<file path="src/rtl/otter_line_arbiter.sv">
// otter_line_arbiter: N-channel whole-line transfer arbiter in front of a
// single-port main memory. Each granted channel receives one burst of
// WORDS_PER_LINE words, either a fill (read) or a writeback (write). The
// arbiter generates the word index itself.
//
// Handshake: a channel raises REQ and holds it until it sees its DONE pulse.
// The memory acknowledges each word with a one-cycle MM_VALID. RE or WE is
// held high for the whole burst, and the word index advances on every
// MM_VALID. Fill data reaches the requester combinationally, marked by
// RVALID.
module otter_line_arbiter #(
    parameter int NUM_CH         = 2,
    parameter int ADDR_W         = 32,
    parameter int WORD_W         = 32,
    parameter int WORDS_PER_LINE = 8,
    parameter int ARB_MODE       = 0
) (
    input  logic                               MEM_CLK,
    input  logic                               MEM_RST,
    input  logic [NUM_CH-1:0]                  REQ,
    input  logic [NUM_CH-1:0]                  WR,
    input  logic [NUM_CH*ADDR_W-1:0]           ADDR,
    input  logic [NUM_CH*WORD_W-1:0]           WDATA,
    output logic [NUM_CH-1:0]                  GNT,
    output logic [$clog2(WORDS_PER_LINE)-1:0]  WORD_IDX,
    output logic [WORD_W-1:0]                  RDATA,
    output logic [NUM_CH-1:0]                  RVALID,
    output logic [NUM_CH-1:0]                  DONE,
    output logic                               MM_RE,
    output logic                               MM_WE,
    output logic [ADDR_W-3:0]                  MM_ADDR,
    output logic [WORD_W-1:0]                  MM_DIN,
    input  logic [WORD_W-1:0]                  MM_DOUT,
    input  logic                               MM_VALID
);

    localparam int          IDX_W    = $clog2(WORDS_PER_LINE);
    localparam int          CH_W     = (NUM_CH > 1) ? $clog2(NUM_CH) : 1;
    localparam int          LINE_W   = ADDR_W - 2 - IDX_W;
    localparam int unsigned NUM_CH_U = NUM_CH;
    localparam logic [IDX_W-1:0] LAST_IDX = IDX_W'(WORDS_PER_LINE - 1);

    typedef enum logic [1:0] {
        ST_IDLE = 2'd0,
        ST_XFER = 2'd1,
        ST_FIN  = 2'd2
    } state_t;

    state_t              state_q;
    logic [CH_W-1:0]     g_q;
    logic [CH_W-1:0]     rr_q;
    logic                dir_q;
    logic [LINE_W-1:0]   line_q;
    logic [IDX_W-1:0]    cnt_q;
    logic [NUM_CH-1:0]   gnt_q;
    logic [NUM_CH-1:0]   done_q;
    logic                re_q;
    logic                we_q;

    logic                win_found;
    logic [CH_W-1:0]     win_idx;
    logic [NUM_CH-1:0]   g_onehot;
    logic                xfer;
    logic                addr_low_unused;

    // The word-offset bits of each address are intentionally dropped.
    assign addr_low_unused = ^ADDR;

    // Returns the candidate channel for search slot 'off'. Round-robin starts
    // at the pointer and wraps. Fixed priority scans upward from channel 0.
    function automatic logic [CH_W-1:0] cand_idx(input logic [CH_W-1:0] ptr,
                                                 input int unsigned     off);
        int unsigned sum;
        if (ARB_MODE == 1) begin
            sum = off;
        end else begin
            sum = 32'(ptr) + off;
            if (sum >= NUM_CH_U) sum = sum - NUM_CH_U;
        end
        return sum[CH_W-1:0];
    endfunction

    // Winner selection: the first requesting channel in search order.
    always_comb begin
        win_found = 1'b0;
        win_idx   = '0;
        for (int unsigned i = 0; i < NUM_CH_U; i++) begin
            if (!win_found && REQ[cand_idx(rr_q, i)]) begin
                win_found = 1'b1;
                win_idx   = cand_idx(rr_q, i);
            end
        end
    end

    // One-hot form of the latched grant index.
    always_comb begin
        g_onehot        = '0;
        g_onehot[g_q]   = 1'b1;
    end

    // Main sequencer: arbitrate in IDLE, walk the burst in XFER, pulse DONE in FIN.
    always_ff @(posedge MEM_CLK or negedge MEM_RST) begin
        if (!MEM_RST) begin
            state_q <= ST_IDLE;
            g_q     <= '0;
            rr_q    <= '0;
            dir_q   <= 1'b0;
            line_q  <= '0;
            cnt_q   <= '0;
            gnt_q   <= '0;
            done_q  <= '0;
            re_q    <= 1'b0;
            we_q    <= 1'b0;
        end else begin
            case (state_q)
                ST_IDLE: begin
                    if (win_found) begin
                        g_q     <= win_idx;
                        dir_q   <= WR[win_idx];
                        line_q  <= ADDR[int'(win_idx)*ADDR_W + IDX_W + 2 +: LINE_W];
                        cnt_q   <= '0;
                        gnt_q   <= NUM_CH'(1) << win_idx;
                        re_q    <= ~WR[win_idx];
                        we_q    <= WR[win_idx];
                        state_q <= ST_XFER;
                    end
                end
                ST_XFER: begin
                    if (MM_VALID) begin
                        cnt_q <= cnt_q + 1'b1;
                        if (cnt_q == LAST_IDX) begin
                            re_q    <= 1'b0;
                            we_q    <= 1'b0;
                            done_q  <= g_onehot;
                            state_q <= ST_FIN;
                        end
                    end
                end
                ST_FIN: begin
                    gnt_q   <= '0;
                    done_q  <= '0;
                    rr_q    <= (32'(g_q) == NUM_CH_U - 1) ? '0 : g_q + 1'b1;
                    state_q <= ST_IDLE;
                end
                default: begin
                    state_q <= ST_IDLE;
                end
            endcase
        end
    end

    assign xfer     = (state_q == ST_XFER);
    assign GNT      = gnt_q;
    assign DONE     = done_q;
    assign MM_RE    = re_q;
    assign MM_WE    = we_q;
    assign WORD_IDX = cnt_q;
    assign RDATA    = MM_DOUT;
    assign RVALID   = (xfer && !dir_q && MM_VALID) ? g_onehot : '0;
    assign MM_ADDR  = xfer ? {line_q, cnt_q} : '0;
    assign MM_DIN   = (xfer && dir_q) ? WDATA[int'(g_q)*WORD_W +: WORD_W] : '0;

endmodule

</file>
<file path="config.mk">
export PLATFORM = ihp-sg13g2
export DESIGN_NAME = otter_line_arbiter
export DESIGN_NICKNAME = d
export VERILOG_FILES = /design/src/rtl/otter_line_arbiter.sv
export SDC_FILE = /design/constraint.sdc
export NUM_CORES = 1
export LEC_CHECK = 0
export ABC_AREA = 1
export BUFFER_PORTS_ARGS = -buffer_cell sg13g2_buf_2
export CAP_MARGIN = 0
export CELL_PAD_IN_SITES_DETAIL_PLACEMENT = 1
export CELL_PAD_IN_SITES_GLOBAL_PLACEMENT = 2
export CORE_MARGIN = 20
export CORE_UTILIZATION = 20
export CTS_BUF_LIST = sg13g2_buf_8
export DETAILED_ROUTE_END_ITERATION = 7
export HOLD_SLACK_MARGIN = 0.08
export PLACE_DENSITY = 0.77
export SYNTH_ARGS = -nofsm -noshare
export SYNTH_HDL_FRONTEND = slang
export SYNTH_SLANG_ARGS = --single-unit
</file>
<file path="constraint.sdc">
create_clock -name MEM_CLK -period 1.1 [get_ports MEM_CLK]
set_input_delay 0.165 -clock MEM_CLK [delete_from_list [all_inputs] [get_ports MEM_CLK]]
set_output_delay 0.165 -clock MEM_CLK [all_outputs]
set_load 0.02 [all_outputs]
</file>
<file path="ihp-sg13g2_excerpts/config.mk">
# Excerpt of ihp-sg13g2/config.mk
# A value set with ?= is a default, which the design's own settings replace.
export DONT_USE_CELLS += \
sg13g2_lgcp_1 \
sg13g2_sighold \
sg13g2_slgcp_1 \
sg13g2_dfrbp_2
export MIN_ROUTING_LAYER    ?= Metal2
export MAX_ROUTING_LAYER    ?= Metal5
</file>
<file path="ihp-sg13g2_excerpts/tech.lef">
# Excerpt of ihp-sg13g2/lef/sg13g2_tech.lef
LAYER Metal1
  TYPE ROUTING ;
  DIRECTION HORIZONTAL ;
  PITCH 0.42 ;
  WIDTH 0.16 ;
END Metal1
LAYER Metal2
  TYPE ROUTING ;
  DIRECTION VERTICAL ;
  PITCH 0.48 ;
  WIDTH 0.20 ;
END Metal2
LAYER Metal3
  TYPE ROUTING ;
  DIRECTION HORIZONTAL ;
  PITCH 0.42 ;
  WIDTH 0.20 ;
END Metal3
LAYER Metal4
  TYPE ROUTING ;
  DIRECTION VERTICAL ;
  PITCH 0.48 ;
  WIDTH 0.20 ;
END Metal4
LAYER Metal5
  TYPE ROUTING ;
  DIRECTION HORIZONTAL ;
  PITCH 0.42 ;
  WIDTH 0.20 ;
END Metal5
# Excerpt of ihp-sg13g2/lef/sg13g2_stdcell.lef
SITE CoreSite
  CLASS CORE ;
  SIZE 0.48 BY 3.78 ;
END CoreSite
</file>
<file path="ihp-sg13g2_excerpts/setRC.tcl">
# Excerpt of ihp-sg13g2/setRC.tcl
# Resistance in kohm and capacitance in pF, per um of wire. Final timing uses extracted values instead.
set_layer_rc -layer Metal2 -resistance 2.53519E-03 -capacitance 1.69121E-04
set_layer_rc -layer Metal3 -resistance 1.54329E-03 -capacitance 1.82832E-04
set_layer_rc -layer Metal4 -resistance 6.31424E-04 -capacitance 1.66454E-04
set_layer_rc -layer Metal5 -resistance 6.84051E-04 -capacitance 8.57431E-05
set_wire_rc -signal -resistance 2.07259E-03 -capacitance 1.73072E-04
set_wire_rc -clock -resistance 2.48603E-03 -capacitance 1.44812E-04
</file>
<file path="ihp-sg13g2_excerpts/cells.lib">
/* Excerpt of the cell library that the flow read, with its values unchanged. Cells: for some kinds
   of gate, the type with the most total area after synthesis (run 1). Some cells of the worst setup
   path after synthesis (run 1) are included. Some of that path's arcs have their delay table, with
   only the index points near the path's slews and loads. The other tables are samples, cut to their
   first index points. Other cells, attributes and tables are omitted. */
/* ihp-sg13g2/lib/sg13g2_stdcell_typ_1p20V_25C.lib */
library (sg13g2_stdcell_typ_1p20V_25C) {
  delay_model : table_lookup;
  capacitive_load_unit (1,pf);
  leakage_power_unit : "1pW";
  time_unit : "1ns";
  voltage_unit : "1V";
  input_threshold_pct_fall : 50;
  input_threshold_pct_rise : 50;
  nom_temperature : 25;
  nom_voltage : 1.2;
  output_threshold_pct_fall : 50;
  output_threshold_pct_rise : 50;
  slew_lower_threshold_pct_fall : 20;
  slew_lower_threshold_pct_rise : 20;
  slew_upper_threshold_pct_fall : 80;
  slew_upper_threshold_pct_rise : 80;
  operating_conditions (sg13g2_stdcell_typ_1p20V_25C) {
    process : 1;
    temperature : 25;
    voltage : 1.2;
  }
  lu_table_template (TIMING_DELAY_7x7ds1) {
    variable_1 : input_net_transition;
    variable_2 : total_output_net_capacitance;
  }
  power_lut_template (passive_POWER_7x1ds1) {
    variable_1 : input_transition_time;
  }
  cell (sg13g2_a21oi_1) {
    area : 9.072;
    cell_leakage_power : 114.477;
    pin (Y) {
      direction : "output";
      function : "!((A1*A2)+B1)";
    }
    pin (A1) {
      direction : "input";
      capacitance : 0.00301392;
      rise_capacitance : 0.00298592;
      fall_capacitance : 0.00304192;
    }
    pin (A2) {
      direction : "input";
      capacitance : 0.00304949;
      rise_capacitance : 0.00309582;
      fall_capacitance : 0.00300316;
    }
    pin (B1) {
      direction : "input";
      capacitance : 0.00287829;
      rise_capacitance : 0.0029488;
      fall_capacitance : 0.00280779;
    }
  }
  cell (sg13g2_buf_1) {
    area : 7.2576;
    cell_leakage_power : 110.317;
    pin (X) {
      direction : "output";
      function : "A";
      timing () {
        related_pin : "A";
        timing_sense : positive_unate;
        timing_type : combinational;
        cell_fall (TIMING_DELAY_7x7ds1) {
          index_1 ("0.0186, 0.0966");
          index_2 ("0.001, 0.0234, 0.039, 0.0648");
          values ( \
            "0.0526983, 0.107891, 0.142774, 0.200168", \
            "0.0854813, 0.142136, 0.177085, 0.234525" \
          );
        }
      }
    }
    pin (A) {
      direction : "input";
      capacitance : 0.00226339;
      rise_capacitance : 0.00229273;
      fall_capacitance : 0.00223405;
    }
  }
  cell (sg13g2_dfrbpq_1) {
    area : 48.9888;
    cell_leakage_power : 510.516;
    pin (Q) {
      direction : "output";
      function : "IQ";
      timing () {
        related_pin : "CLK";
        timing_sense : non_unate;
        timing_type : rising_edge;
        cell_rise (TIMING_DELAY_7x7ds1) {
          index_1 ("0.0186, 0.0966, 0.174");
          index_2 ("0.001, 0.0234");
          values ( \
            "0.156312, 0.221556", \
            "0.193883, 0.259702", \
            "0.219552, 0.28525" \
          );
        }
      }
    }
    pin (CLK) {
      direction : "input";
      capacitance : 0.00276968;
      rise_capacitance : 0.00296935;
      fall_capacitance : 0.00253673;
      internal_power () {
        rise_power (passive_POWER_7x1ds1) {
          index_1 ("0.0186, 0.0966");
          values ( \
            "0.0110468, 0.0106605" \
          );
        }
      }
    }
    pin (D) {
      direction : "input";
      capacitance : 0.00141962;
      rise_capacitance : 0.00140953;
      fall_capacitance : 0.00142972;
    }
    pin (RESET_B) {
      direction : "input";
      capacitance : 0.00508666;
      rise_capacitance : 0.00509659;
      fall_capacitance : 0.00507838;
    }
    ff (IQ,IQN) {
      clear : "RESET_B'";
      clocked_on : "CLK";
      next_state : "D";
    }
  }
  cell (sg13g2_inv_1) {
    area : 5.4432;
    pin (Y) {
      direction : "output";
      function : "!(A)";
      timing () {
        related_pin : "A";
        timing_sense : negative_unate;
        timing_type : combinational;
        cell_fall (TIMING_DELAY_7x7ds1) {
          index_1 ("0.0966, 0.174");
          index_2 ("0.001, 0.0234");
          values ( \
            "0.0396842, 0.11785", \
            "0.0504068, 0.151895" \
          );
        }
      }
    }
    pin (A) {
      direction : "input";
      capacitance : 0.00286745;
      rise_capacitance : 0.0029192;
      fall_capacitance : 0.00281571;
    }
  }
  cell (sg13g2_nand2_1) {
    area : 7.2576;
    cell_leakage_power : 81.2456;
    pin (Y) {
      direction : "output";
      function : "!(A*B)";
      timing () {
        related_pin : "A";
        timing_sense : negative_unate;
        timing_type : combinational;
        cell_fall (TIMING_DELAY_7x7ds1) {
          index_1 ("0.0186, 0.0966, 0.174");
          index_2 ("0.001, 0.0234");
          values ( \
            "0.0301493, 0.124142", \
            "0.0529312, 0.165599", \
            "0.0657727, 0.201198" \
          );
        }
      }
    }
    pin (A) {
      direction : "input";
      capacitance : 0.00288593;
      rise_capacitance : 0.00292764;
      fall_capacitance : 0.00284422;
    }
    pin (B) {
      direction : "input";
      capacitance : 0.00297812;
      rise_capacitance : 0.00309603;
      fall_capacitance : 0.0028602;
    }
  }
  cell (sg13g2_nor2_2) {
    area : 10.8864;
    pin (Y) {
      direction : "output";
      function : "!(A+B)";
      timing () {
        related_pin : "B";
        timing_sense : negative_unate;
        timing_type : combinational;
        cell_rise (TIMING_DELAY_7x7ds1) {
          index_1 ("0.0186, 0.0966");
          index_2 ("0.001, 0.0234");
          values ( \
            "0.0310609, 0.0993172", \
            "0.0515849, 0.133242" \
          );
        }
      }
    }
    pin (A) {
      direction : "input";
      capacitance : 0.00580332;
      rise_capacitance : 0.0057576;
      fall_capacitance : 0.00584904;
    }
    pin (B) {
      direction : "input";
      capacitance : 0.00560432;
      rise_capacitance : 0.00575112;
      fall_capacitance : 0.00545751;
    }
  }
  cell (sg13g2_nor2b_1) {
    area : 9.072;
    cell_leakage_power : 130.258;
    pin (Y) {
      direction : "output";
      function : "!(A+!B_N)";
    }
    pin (A) {
      direction : "input";
      capacitance : 0.00292348;
      rise_capacitance : 0.00299738;
      fall_capacitance : 0.00284958;
    }
    pin (B_N) {
      direction : "input";
      capacitance : 0.00226593;
      rise_capacitance : 0.00229613;
      fall_capacitance : 0.00223574;
    }
  }
}
</file>
* Cells and area after synthesis (run 1), for the excerpt's cell types
** Cells by type
- dfrbpq_1 :: number 41, area of all instances 2008.5 µm²
- nand2_1 :: number 145, area of all instances 1052.4 µm²
- buf_1 :: number 51, area of all instances 370.1 µm²
- a21oi_1 :: number 36, area of all instances 326.6 µm²
- nor2b_1 :: number 30, area of all instances 272.2 µm²
- inv_1 :: number 12, area of all instances 65.3 µm²
- nor2_2 :: number 3, area of all instances 32.7 µm²
- types not in the excerpt (7) :: number 84, area of all instances 751.2 µm²
- all cells :: number 402, area of all instances 4878.9 µm²

* Slew, load and delay along the worst setup path after synthesis (run 1)
Ideal clock, no wire load.
** Launch
- Path kind :: flip-flop to output port
- Clock arrival at the launching flip-flop :: 0.0000 ns
** Arcs
- dfrbpq_1 :: pins CLK -> Q, edge in and out rise -> rise, input transition 0.0000 ns, load 0.0218 pF, cell delay 0.2078 ns, arrival at the output 0.2078 ns
- inv_1 :: pins A -> Y, edge in and out rise -> fall, input transition 0.0970 ns, load 0.0112 pF, cell delay 0.0752 ns, arrival at the output 0.2830 ns
- nor2_2 :: pins B -> Y, edge in and out fall -> rise, input transition 0.0541 ns, load 0.0119 pF, cell delay 0.0766 ns, arrival at the output 0.3596 ns
- nand2_1 :: pins A -> Y, edge in and out rise -> fall, input transition 0.0718 ns, load 0.0123 pF, cell delay 0.0996 ns, arrival at the output 0.4592 ns
- buf_1 :: pins A -> X, edge in and out fall -> fall, input transition 0.0875 ns, load 0.0281 pF, cell delay 0.1486 ns, arrival at the output 0.6079 ns
- a21oi_1 :: pins B1 -> Y, edge in and out fall -> rise, input transition 0.0942 ns, load 0.0200 pF, cell delay 0.1906 ns, arrival at the output 0.7984 ns
** At the end point
- Arrival time :: 0.7984 ns
- Data required time :: 0.9350 ns
- Slack :: 0.1366 ns

==> results of run 1 <==
## cells in the mapped netlist
master | number | area, sq um
nand2_1 | 145 | 1052
nand3_1 | 57 | 517.1
buf_1 | 51 | 370.1
dfrbpq_1 | 41 | 2009
a21oi_1 | 36 | 326.6
nor2b_1 | 30 | 272.2
inv_1 | 12 | 65.32
nor2_1 | 8 | 58.06
o21ai_1 | 7 | 63.50
buf_2 | 5 | 45.36
nand2b_1 | 3 | 27.22
nor2_2 | 3 | 32.66
nand2_2 | 2 | 21.77
nor3_1 | 2 | 18.14
## per-stage QoR
step,cells,TNS (ns)
3_5_place_dp,604,-2.076
2_1_floorplan,402,0
4_1_cts,625,-0.2613
6_report,638,-0.1060
5_1_grt,638,-3.205
3_3_place_gp,601,-0.1656
## kinds of logic (layout without fill, tap and decap cells)
group	count (synthesis)	after routing	synth area share [%]
flops	41	41	41.17
buf+inv	68	304	9.855
compound gates	43	43	7.996
simple gates	250	250	40.98
## worst min-delay path by stage
stage | slack (ns) | to | start | cells past startpoint
2_1_floorplan | 0.26 | DONE[0] | MEM_RST | 0
3_3_place_gp | 0.28 | MM_WE | MM_WE | 2
3_5_place_dp | 0.29 | MM_WE | MM_WE | 2
4_1_cts | 0.17 | line_q[20] | ADDR[25] | 3
5_1_grt | 0.17 | line_q[24] | ADDR[29] | 3
6_report | 0.18 | line_q[20] | ADDR[25] | 3
## layout by cell type, fill, tap and decap left out, drive strengths merged
| cell | netlist | routed |
|---|---|---|
| dfrbpq | 41 | 41 |
| nand2 | 147 | 147 |
| a21oi | 36 | 36 |
| nor2b | 30 | 30 |
| nand3 | 57 | 57 |
| nand2b | 3 | 3 |
| nor3 | 2 | 2 |
| inv | 12 | 19 |
| o21ai | 7 | 7 |
| nor2 | 11 | 11 |
| buf | 56 | 285 |
## worst reg2reg max path, stage by stage (launching register included)
cell and delay (ns):
dfrbpq_2 0.20, buf_1 0.10, nor2_2 0.09, nand2_2 0.08
nor2_2 0.07, buf_8 0.09, buf_2 0.08, buf_1 0.09
nand2_1 0.07, nand3_1 0.04
## flip-flops by register name, summed over array words and instances (netlist names)
signal	cells
GNT	2
state_q	2
MM_WE	1
DONE	2
MM_RE	1
dir_q	1
WORD_IDX	3
rr_q	1
line_q	27
g_q	1
## power groups by stage
stage / clock network, mW / logic [mW] / registers (mW)
after floorplan: 0 / 2.18 / 3.23
after global placement: 0 / 3.97 / 3.20
after detailed placement: 0 / 4.06 / 3.23
after CTS: 1.07 / 4.32 / 3.23
after global routing: 1.13 / 6.26 / 3.28
final: 1.05 / 5.85 / 3.22
## layout make-up
class,instances,area (sq um)
fill,1773,15310
clock buffer,9,212.3
sequential,41,2014
multi-input combinational,293,2651
clock inverter,7,38.10
timing repair buffer,276,3286
inverter,12,72.58
## repair_timing
item | CTS | global route
gates resized for setup | 28 | 119
setup endpoints to repair | 73 | 91
setup buffers | 6 | 13
pin swaps | 3 | 7
## layer usage
metal   share of wire, %  vias up
Metal1                 -     1757
Metal4              0.80        0
Metal3                53       41
Metal2                46     1541
Metal5                 0        -
==> summary.md, run 1 <==
| Metric | Value |
|---|---|
| Outcome | finished, violations left |
| Failing checks | negative setup slack |
| # diodes | 0 |
| Grt peak-use layer | Metal2 |
| Gpl congestion | 0.6229 |
| Worst vdd ir | between 50 and 60 mV |
| Power Density | around 1200 nW/um^2 |
| Setup Skew | 0.001971 ns |
| Routed wl Metal4 | 159 um |
| Clock Path Buffers | 2 |
| Max-fanout violation count | 0 |
| Vias in the first global route | roughly 3600 |
| Critical Path AT | roughly 0.97 ns |
| ANT nets after route | 0 |
| Num ports | about 270 |
| Crit-path max cell delay | 0.20 ns |
| Core area | 23590 sq um |
| Post-DP HPWL | approximately 16000 um |
| Worst Setup SP | state_q[0] |
| WL Metal2 | 9171 um |
| Power share of the combinational group | 57.8% |
| Slowest stage cell, crit path | dfrbpq_2 |
| Routed len/inst | 31.26 um |
| Slew @ Worst Pin | 0.2495 ns |
| Die W | 196.2 um |
| CTS tree | done |
| Clock Latency Late Sink | roughly 0.17 ns |
| Metal3 Track Usage GR | 12.42% |
| Metal3 WL | approximately 11000 um |
| Dpl cell area | 6797 sq um |
| Aggregate routed wire length | 19950 um |
| RSZ-0062 raised after global routing | true |
| Metal4 GRT Util | less than 1% |
| Syn Nets | ~570 |
| Syn avg cell area | 12.14 sq um |
| Crit path top cell by count | buf_2 |
| Worst R2R Path Depth | 9 |
| Final Max Tran Viols | 0 |
| CP bufs+invs | 5 |
| Final worst slack | -0.03196 ns |
| R2R Path Start | state_q[0] |
| DRT iter0 DRCs | 123 |
| Kind of critical path | reg -> out |
| Sw frac | 34.86% |
| Yosys warns | 1 |
| GR Util All Layers | 6.329% |
| Die area | a little under 40000 sq um |
| Largest net degree at the start of global routing | 9 |
| Final Power | 10.12 mW |
| CP max FO | 8 |
| Clock Sinks | 41 |
| Critical R2R Capture | line_q[12] |
| Cells after synthesis | 402 |
| Final Critical Period | 1.132 ns |
| Fin util | 35.08% |
| TritonCTS Buffers | 9 |
| Vias per std cell | 5.234 |
| Kind of end point of the critical path | output port |
| Clock share of power | between 10% and 20% |
| Share of post-route cells with drive strength above 1 | between 40% and 50% |
| Buffer type at the clock tree root | buf_8 |
| Period utilisation layout | 102.9% |
| First-pass GRT wire length | 27320 um |
| Initial antenna violation count | 0 |
| Leak Pwr | 964.7 nW |
| DRC viols | 0 |
| CTS H-Tree Depth | 3 |
| Worst slew margin | 90.05% |
| Vias | approximately 3300 |
| IO buf count | 197 |
| Sequential Power Share | 31.9% |
| Maximum capacitance violations | 0 |
| Area Overhead vs Synth | 69.58% |
| Initial Util | around 21% |
| Pre-CTS setup slack | -0.1558 ns |
| CP Cell Sequence | buf_1 > buf_2 > nand2_2 > buf_8 > buf_16 > nor2b_1 > buf_2 |
| Sequential-to-total area share from yosys stat | approximately two fifths |
| Final setup violation count | 13 |
| Hold WS | approximately 0.18 ns |
| Switching Power | around 3.5 mW |
| R2R setup slack | 0.07 ns |
| # hold bufs at CTS | 0 |
| Distinct cells, synth | 14 |
| Die Ht | between 150 and 200 um |
| Initial DRT Pass Iterations | 4 |
| # Taps | 0 |
| Worst setup SP type | flip-flop |
| Final instance area | roughly 8300 sq um |
| Worst path depth | 7 |
| Cell Int Power | 6.588 mW |
| Mapped Area | 4879 sq um |
| Total grt overflow | 0 |
| Layout Nets | 800 |
| #FFs+latches synth | 41 |
| Hold Violations, Final | 0 |
| Site row count | 40 |
| Worst setup path end | MM_ADDR[15] |
| Cell family with most CP delay | buffers and inverters |
| Worst-path clk slew | about 0.030 ns |
| Crit path required time | 0.94 ns |
| Hold Path Class | in -> reg |
| Max Freq | just under 900 MHz |
| GR Util Metal2 | 12.78% |
(Power assumes the default switching activity.)
==> inputs of run 2 (changes only) <==
--- a/config.mk
+++ b/config.mk
@@ -8,7 +8,7 @@
 export ABC_AREA = 1
 export BUFFER_PORTS_ARGS = -buffer_cell sg13g2_buf_2
 export CAP_MARGIN = 0
-export CELL_PAD_IN_SITES_DETAIL_PLACEMENT = 1
+export CELL_PAD_IN_SITES_DETAIL_PLACEMENT = 2
 export CELL_PAD_IN_SITES_GLOBAL_PLACEMENT = 2
 export CORE_MARGIN = 20
 export CORE_UTILIZATION = 20
==> run 2 against run 1 <==
  * The flow still finishes with violations (negative setup slack)
  * Clock power hardly changed
  * Highest routed layer unchanged
  * Fmax is 0.25% higher
  * Setup slack better by 0.0028 ns
  * Final area is 3.0% lower
  * Power is 4.2% lower
  * Global-route usage is 0.49 points higher
  * Wire length is 7.7% higher
  * Sequential share of layout area is 0.76 points higher
==> summary.md, run 2 (synthesized netlist as in run 1, its figures left out) <==
| Metric | Value |
|---|---|
| Outcome | finished, violations left |
| Failing checks | negative setup slack |
| Buffer type at the clock tree root | buf_8 |
| Maximum capacitance violations | 0 (unchanged) |
| Final Power | 9.690 mW (-4.2%) |
| CP max FO | 5 (-3) |
| Filler cells | 1697 (-4.3%) |
| Max Freq | 885.6 MHz (+0.25%) |
| Die W | 196.2 um (unchanged) |
| Routed len/inst | 33.67 um (+7.7%) |
| Site row count | 40 (unchanged) |
| Worst slew margin | 89.45% (-0.60 points) |
| Vias | 3333 (-0.18%) |
| Kind of critical path | reg -> out |
| Final setup violation count | 5 (-8) |
| Die area | 38490 sq um (unchanged) |
| Gpl congestion | 0.6229 (unchanged) |
| TritonCTS Buffers | 9 (unchanged) |
| Initial antenna violation count | 0 (unchanged) |
| First-pass GRT wire length | 29150 um (+6.7%) |
| Worst vdd ir | 20.79 mV (-63%) |
| RSZ-0062 raised after global routing | true |
| CTS tree | done |
| Core area | 23590 sq um (unchanged) |
| Power Density | 1208 nW/um^2 (-1.2%) |
| Post-DP HPWL | 17260 um (+6.6%) |
| Vias per std cell | 5.224 (-0.18%) |
| Aggregate routed wire length | 21480 um (+7.7%) |
| Num ports | 272 (unchanged) |
| IO buf count | 197 (unchanged) |
| Setup Skew | 0.002291 ns (+0.0003195 ns) |
| Largest net degree at the start of global routing | 9 (unchanged) |
| Pre-CTS setup slack | -0.1686 ns (-0.01284 ns) |
| # diodes | 0 (unchanged) |
| Worst R2R Path Depth | 8 (-1) |
| Most frequent cells in the layout | buf_2, nand2_1, nand3_1 |
| Hold Violations, Final | 0 (unchanged) |
| Min-Delay Path Depth | 3 (unchanged) |
| ANT nets after route | 0 (unchanged) |
| Placed insts | 604 (unchanged) |
| Fin util | 34.02% (-1.1 points) |
| Kind of end point of the critical path | output port |
| Initial DRT Pass Iterations | 4 (unchanged) |
| Post-Layout Cell Count | 638 (unchanged) |
| Max-fanout violation count | 0 (unchanged) |
| Die Ht | 196.2 um (unchanged) |
| Area Overhead vs Synth | 64.45% |
| Layout Nets | 800 (unchanged) |
| Commonest non-fill, non-tap cell in the layout | buf_2 |
| Final Max Tran Viols | 0 (unchanged) |
| Critical Path AT | 0.96 ns (about the same) |
| Biggest register | line_q |
| DRC viols | 0 (unchanged) |
| CTS H-Tree Depth | 3 (unchanged) |
| GR Util All Layers | 6.814% (+0.49 points) |
| Vias in the first global route | 3825 (+4.8%) |
| Share of post-route cells with drive strength above 1 | 46.24% (-2.5 points) |
| Clock Path Buffers | 2 (unchanged) |
| DRT iter0 DRCs | 90 (-27%) |
| Total grt overflow | 0 (unchanged) |
| # hold bufs at CTS | 0 (unchanged) |
| Crit path required time | 0.94 ns (about the same) |
| Final Critical Period | 1.129 ns (-0.002799 ns) |
| Final worst slack | -0.02916 ns (+0.002799 ns) |
| Clock Sinks | 41 (unchanged) |
| Worst setup SP type | flip-flop |
| Hold WS | 0.1745 ns (-0.0009110 ns) |
| Largest register FFs | 27 (unchanged) |
| Slew @ Worst Pin | 0.2645 ns (+0.01492 ns) |
| Worst-path clk slew | 0.03 ns (about the same) |
| Period utilisation layout | 102.7% (-0.25 points) |
| Initial Util | 20.68% (unchanged) |
| Hold Path Class | in -> reg |
| Clock Latency Late Sink | 0.17 ns (about the same) |
| Leak Pwr | 1020 nW (+5.7%) |
| # Taps | 0 (unchanged) |
==> run 2: stage by stage <==
stage | setup TNS [ns] | area (sq um)
6_report | -0.08808 | 8023
5_1_grt | -3.109 | 8023
4_1_cts | -0.5585 | 7239
3_5_place_dp | -2.140 | 6797
3_3_place_gp | -0.1656 | 6775
2_1_floorplan | 0 | 4879
==> run 2: what timing repair did <==
item,4_1_cts,5_1_grt
endpoints found under the setup margin,66,87
resized for setup,26,93
pin swaps,5,4
setup buffers,9,10
==> run 2: path summary, 6_finish.rpt <==
path                            start  slack, ns    endpoint
max                               g_q      -0.03   MM_DIN[9]
min                          ADDR[11]       0.17   line_q[6]
max reg2reg                state_q[0]       0.08  line_q[19]
min reg2reg                     MM_WE       0.29       MM_WE
max in group asynchronous     MEM_RST       0.52      GNT[0]
min in group asynchronous     MEM_RST       0.25  line_q[19]
==> run 2: per-layer routing <==
layer | wire length [um] | part of all wire [%] | vias up | track usage, %
Metal3 | 11260 | 52 | 24 | 13.47
Metal5 | 0 | 0 | - | 0
Metal4 | 68 | 0.32 | 0 | 0.08030
Metal1 | - | - | 1757 | -
Metal2 | 10160 | 47 | 1552 | 13.64
==> run 2: power by group <==
part / internal (mW) / switching (mW)
clock network: 0.620 / 0.428
registers: 2.98 / 0.246
logic: 2.60 / 2.81
total: 6.20 / 3.49
==> run 2: worst max-delay path: stages (launching register included) <==
cell	delay, ns
dfrbpq_2	0.20
buf_8	0.08
buf_1	0.09
buf_1	0.13
nand2_1	0.09
a21oi_2	0.09
buf_2	0.11
==> run 2: area by class of cell <==
cell class              count  area (sq um)  area share, %
multi-input cells         293          2596          32.36
inverters                  12         76.20         0.9498
clock buffers               9         212.3          2.646
flip-flops and latches     41          2014          25.10
repair buffers            276          3086          38.47
clock inverters             7         38.10         0.4749
==> inputs of run 3 (changes only) <==
--- a/config.mk
+++ b/config.mk
@@ -16,6 +16,7 @@
 export DETAILED_ROUTE_END_ITERATION = 7
 export HOLD_SLACK_MARGIN = 0.08
 export PLACE_DENSITY = 0.77
+export REMOVE_ABC_BUFFERS = 1
 export SYNTH_ARGS = -nofsm -noshare
 export SYNTH_HDL_FRONTEND = slang
 export SYNTH_SLANG_ARGS = --single-unit
==> run 3 against run 2 <==
  * The flow still finishes with violations (negative setup slack)
  * Utilization rose by 0.18 points
  * Register-to-register slack barely moved
  * First-iteration DRC count rose by 72%
  * Combinational power rose by 2%
  * Sequential power barely moved
  * Clock skew rose by 0.00093 ns
  * Fmax fell by 0.38%
  * Largest power group unchanged
  * Highest routed layer is now Metal5
==> summary.md, run 3 (synthesized netlist as in run 1, its figures left out) <==
| Metric | Value |
|---|---|
| Vias | 3491 (+4.7%) |
| # diodes | 0 (unchanged) |
| Worst setup SP type | flip-flop |
| Clock Path Buffers | 2 (unchanged) |
| Clock Latency Late Sink | 0.17 ns (about the same) |
| Worst slew margin | 91.53% (+2.1 points) |
| Worst Setup SP | state_q[0] |
| Routed len/inst | 35.22 um (+4.6%) |
| Setup Skew | 0.003221 ns (+0.0009306 ns) |
| Clock share of power | 10.8% (about the same) |
| Cell Int Power | 6.295 mW (+1.5%) |
| Worst-path clk slew | 0.03 ns (about the same) |
| Final Power | 9.806 mW (+1.2%) |
| Clock Sinks | 41 (unchanged) |
| Commonest non-fill, non-tap cell in the layout | buf_2 |
| GR Util All Layers | 7.407% (+0.59 points) |
| Critical R2R Capture | line_q[8] |
| DRT iter0 DRCs | 155 (+72%) |
| Sw frac | 35.79% (-0.20 points) |
| Pre-CTS setup slack | -0.05167 ns (+0.1169 ns) |
| Most frequent cells in the layout | buf_2, nand2_1, nand3_1 |
| Routed wl Metal4 | 181 um (+170%) |
| Initial DRT Pass Iterations | 4 (unchanged) |
| CTS H-Tree Depth | 3 (unchanged) |
| Slew @ Worst Pin | 0.2123 ns (-0.05213 ns) |
| TritonCTS Buffers | 9 (unchanged) |
| Period utilisation layout | 103.0% (+0.39 points) |
| Sequential Power Share | 32.9% (-0.3 points) |
| Worst setup path end | MM_DIN[7] |
| Num ports | 272 (unchanged) |
| Total grt overflow | 0 (unchanged) |
| Post-DP HPWL | 18120 um (+5.0%) |
| Kind of end point of the critical path | output port |
| Layout Nets | 790 (-1.3%) |
| RSZ-0062 raised after global routing | true |
| First-pass GRT wire length | 31640 um (+8.5%) |
| Gpl congestion | 0.5651 (-9.3%) |
| DRC viols | 0 (unchanged) |
| Die area | 38490 sq um (unchanged) |
| Biggest register | line_q |
| CP max FO | 8 (+3) |
| Switching Power | 3.510 mW (+0.63%) |
| R2R Path Start | state_q[0] |
| Vias in the first global route | 3896 (+1.9%) |
| IO buf count | 197 (unchanged) |
| Power Density | 1216 nW/um^2 (+0.65%) |
| Vias per std cell | 5.559 (+6.4%) |
| Max Freq | 882.3 MHz (-0.38%) |
| Fin util | 34.20% (+0.18 points) |
| Metal3 WL | 8191 um (-27%) |
| Final setup violation count | 29 (+24) |
| Area Overhead vs Synth | 65.34% |
| Initial Util | 20.68% (unchanged) |
| Aggregate routed wire length | 22120 um (+3.0%) |
| Die Ht | 196.2 um (unchanged) |
| Critical Path AT | 0.97 ns (about the same) |
| Share of post-route cells with drive strength above 1 | 49.36% (+3.1 points) |
| Final Max Tran Viols | 0 (unchanged) |
| Worst R2R Path Depth | 6 (-2) |
| Core area | 23590 sq um (unchanged) |
| # Taps | 0 (unchanged) |
| ANT nets after route | 0 (unchanged) |
| Final Critical Period | 1.133 ns (+0.004263 ns) |
| Largest register FFs | 27 (unchanged) |
| R2R setup slack | 0.08 ns (about the same) |
| Buffer type at the clock tree root | buf_8 |
| Max-fanout violation count | 0 (unchanged) |
| Largest net degree at the start of global routing | 9 (unchanged) |
| Site row count | 40 (unchanged) |
| Hold Violations, Final | 0 (unchanged) |
| Outcome | finished, violations left |
| WL Metal2 | 13610 um (+34%) |
| Crit path required time | 0.94 ns (about the same) |
| Initial antenna violation count | 0 (unchanged) |
| Leak Pwr | 1016 nW (-0.40%) |
| Die W | 196.2 um (unchanged) |
| CTS tree | done |
| Worst vdd ir | 23.64 mV (+14%) |
| # hold bufs at CTS | 0 (unchanged) |
| Final worst slack | -0.03342 ns (-0.004263 ns) |
| Hold Path Class | in -> reg |
| Failing checks | negative setup slack |
| Maximum capacitance violations | 0 (unchanged) |
| Kind of critical path | reg -> out |
| Power share of the combinational group | 56.3% (+0.4 points) |
[run 3: power groups by stage]
| stage | registers (mW) | logic (mW) | clock network (mW) |
|---|---|---|---|
| 2_1_floorplan | 3.29 | 1.95 | 0 |
| 4_1_cts | 3.23 | 5.25 | 1.08 |
| 6_report | 3.23 | 5.52 | 1.06 |
| 5_1_grt | 3.28 | 5.96 | 1.13 |
| 3_3_place_gp | 3.19 | 3.99 | 0 |
| 3_5_place_dp | 3.23 | 4.12 | 0 |
[run 3: layer usage]
layer	up-vias	part of all wire, %	GRT usage (%)
Metal1	1741	-	-
Metal2	1722	62	20.57
Metal3	24	37	10.08
Metal4	4	0.82	0
Metal5	-	0.63	0.1802
[run 3: worst min path at each step]
stage	from	endpoint	cells past startpoint
after global routing	ADDR[12]	line_q[7]	3
after global placement	MM_RE	MM_RE	2
after detailed placement	MM_RE	MM_RE	2
after CTS	ADDR[21]	line_q[16]	3
after floorplan	MEM_RST	DONE[0]	0
final	ADDR[21]	line_q[16]	3
[run 3: final cells by class]
| type | instances | area (sq um) |
|---|---|---|
| Sequential cell | 41 | 2010 |
| Timing Repair Buffer | 266 | 3090 |
| Multi-Input combinational cell | 293 | 2644 |
| Inverter | 12 | 72.58 |
| Fill cell | 1711 | 15520 |
| Clock inverter | 7 | 38.10 |
| Clock buffer | 9 | 212.3 |
[run 3: repair_timing]
action                                  CTS  global route
pin swaps                                 3             2
setup buffers                             9             2
gates resized for setup                 101            27
endpoints found under the setup margin   87            88
[run 3: critical path, stage by stage (launching register included)]
cell and delay (ns):
dfrbpq_2 0.22, inv_4 0.04, nor2_2 0.08, nand2_2 0.07, buf_8 0.11, buf_8 0.09
a21oi_2 0.07, buf_2 0.12
[run 3: stage by stage]
step	hold WS, ns	std cells	TNS (ns)	cell area (sq um)
global route	0.1757	628	-4.773	8067
global placement	0.2784	601	-0.05825	6788
detailed placement	0.2832	601	-1.022	6788
CTS	0.1732	626	-0.9075	7824
floorplan	0.2620	346	-23.17	4463
finish	0.1804	628	-0.3375	8067
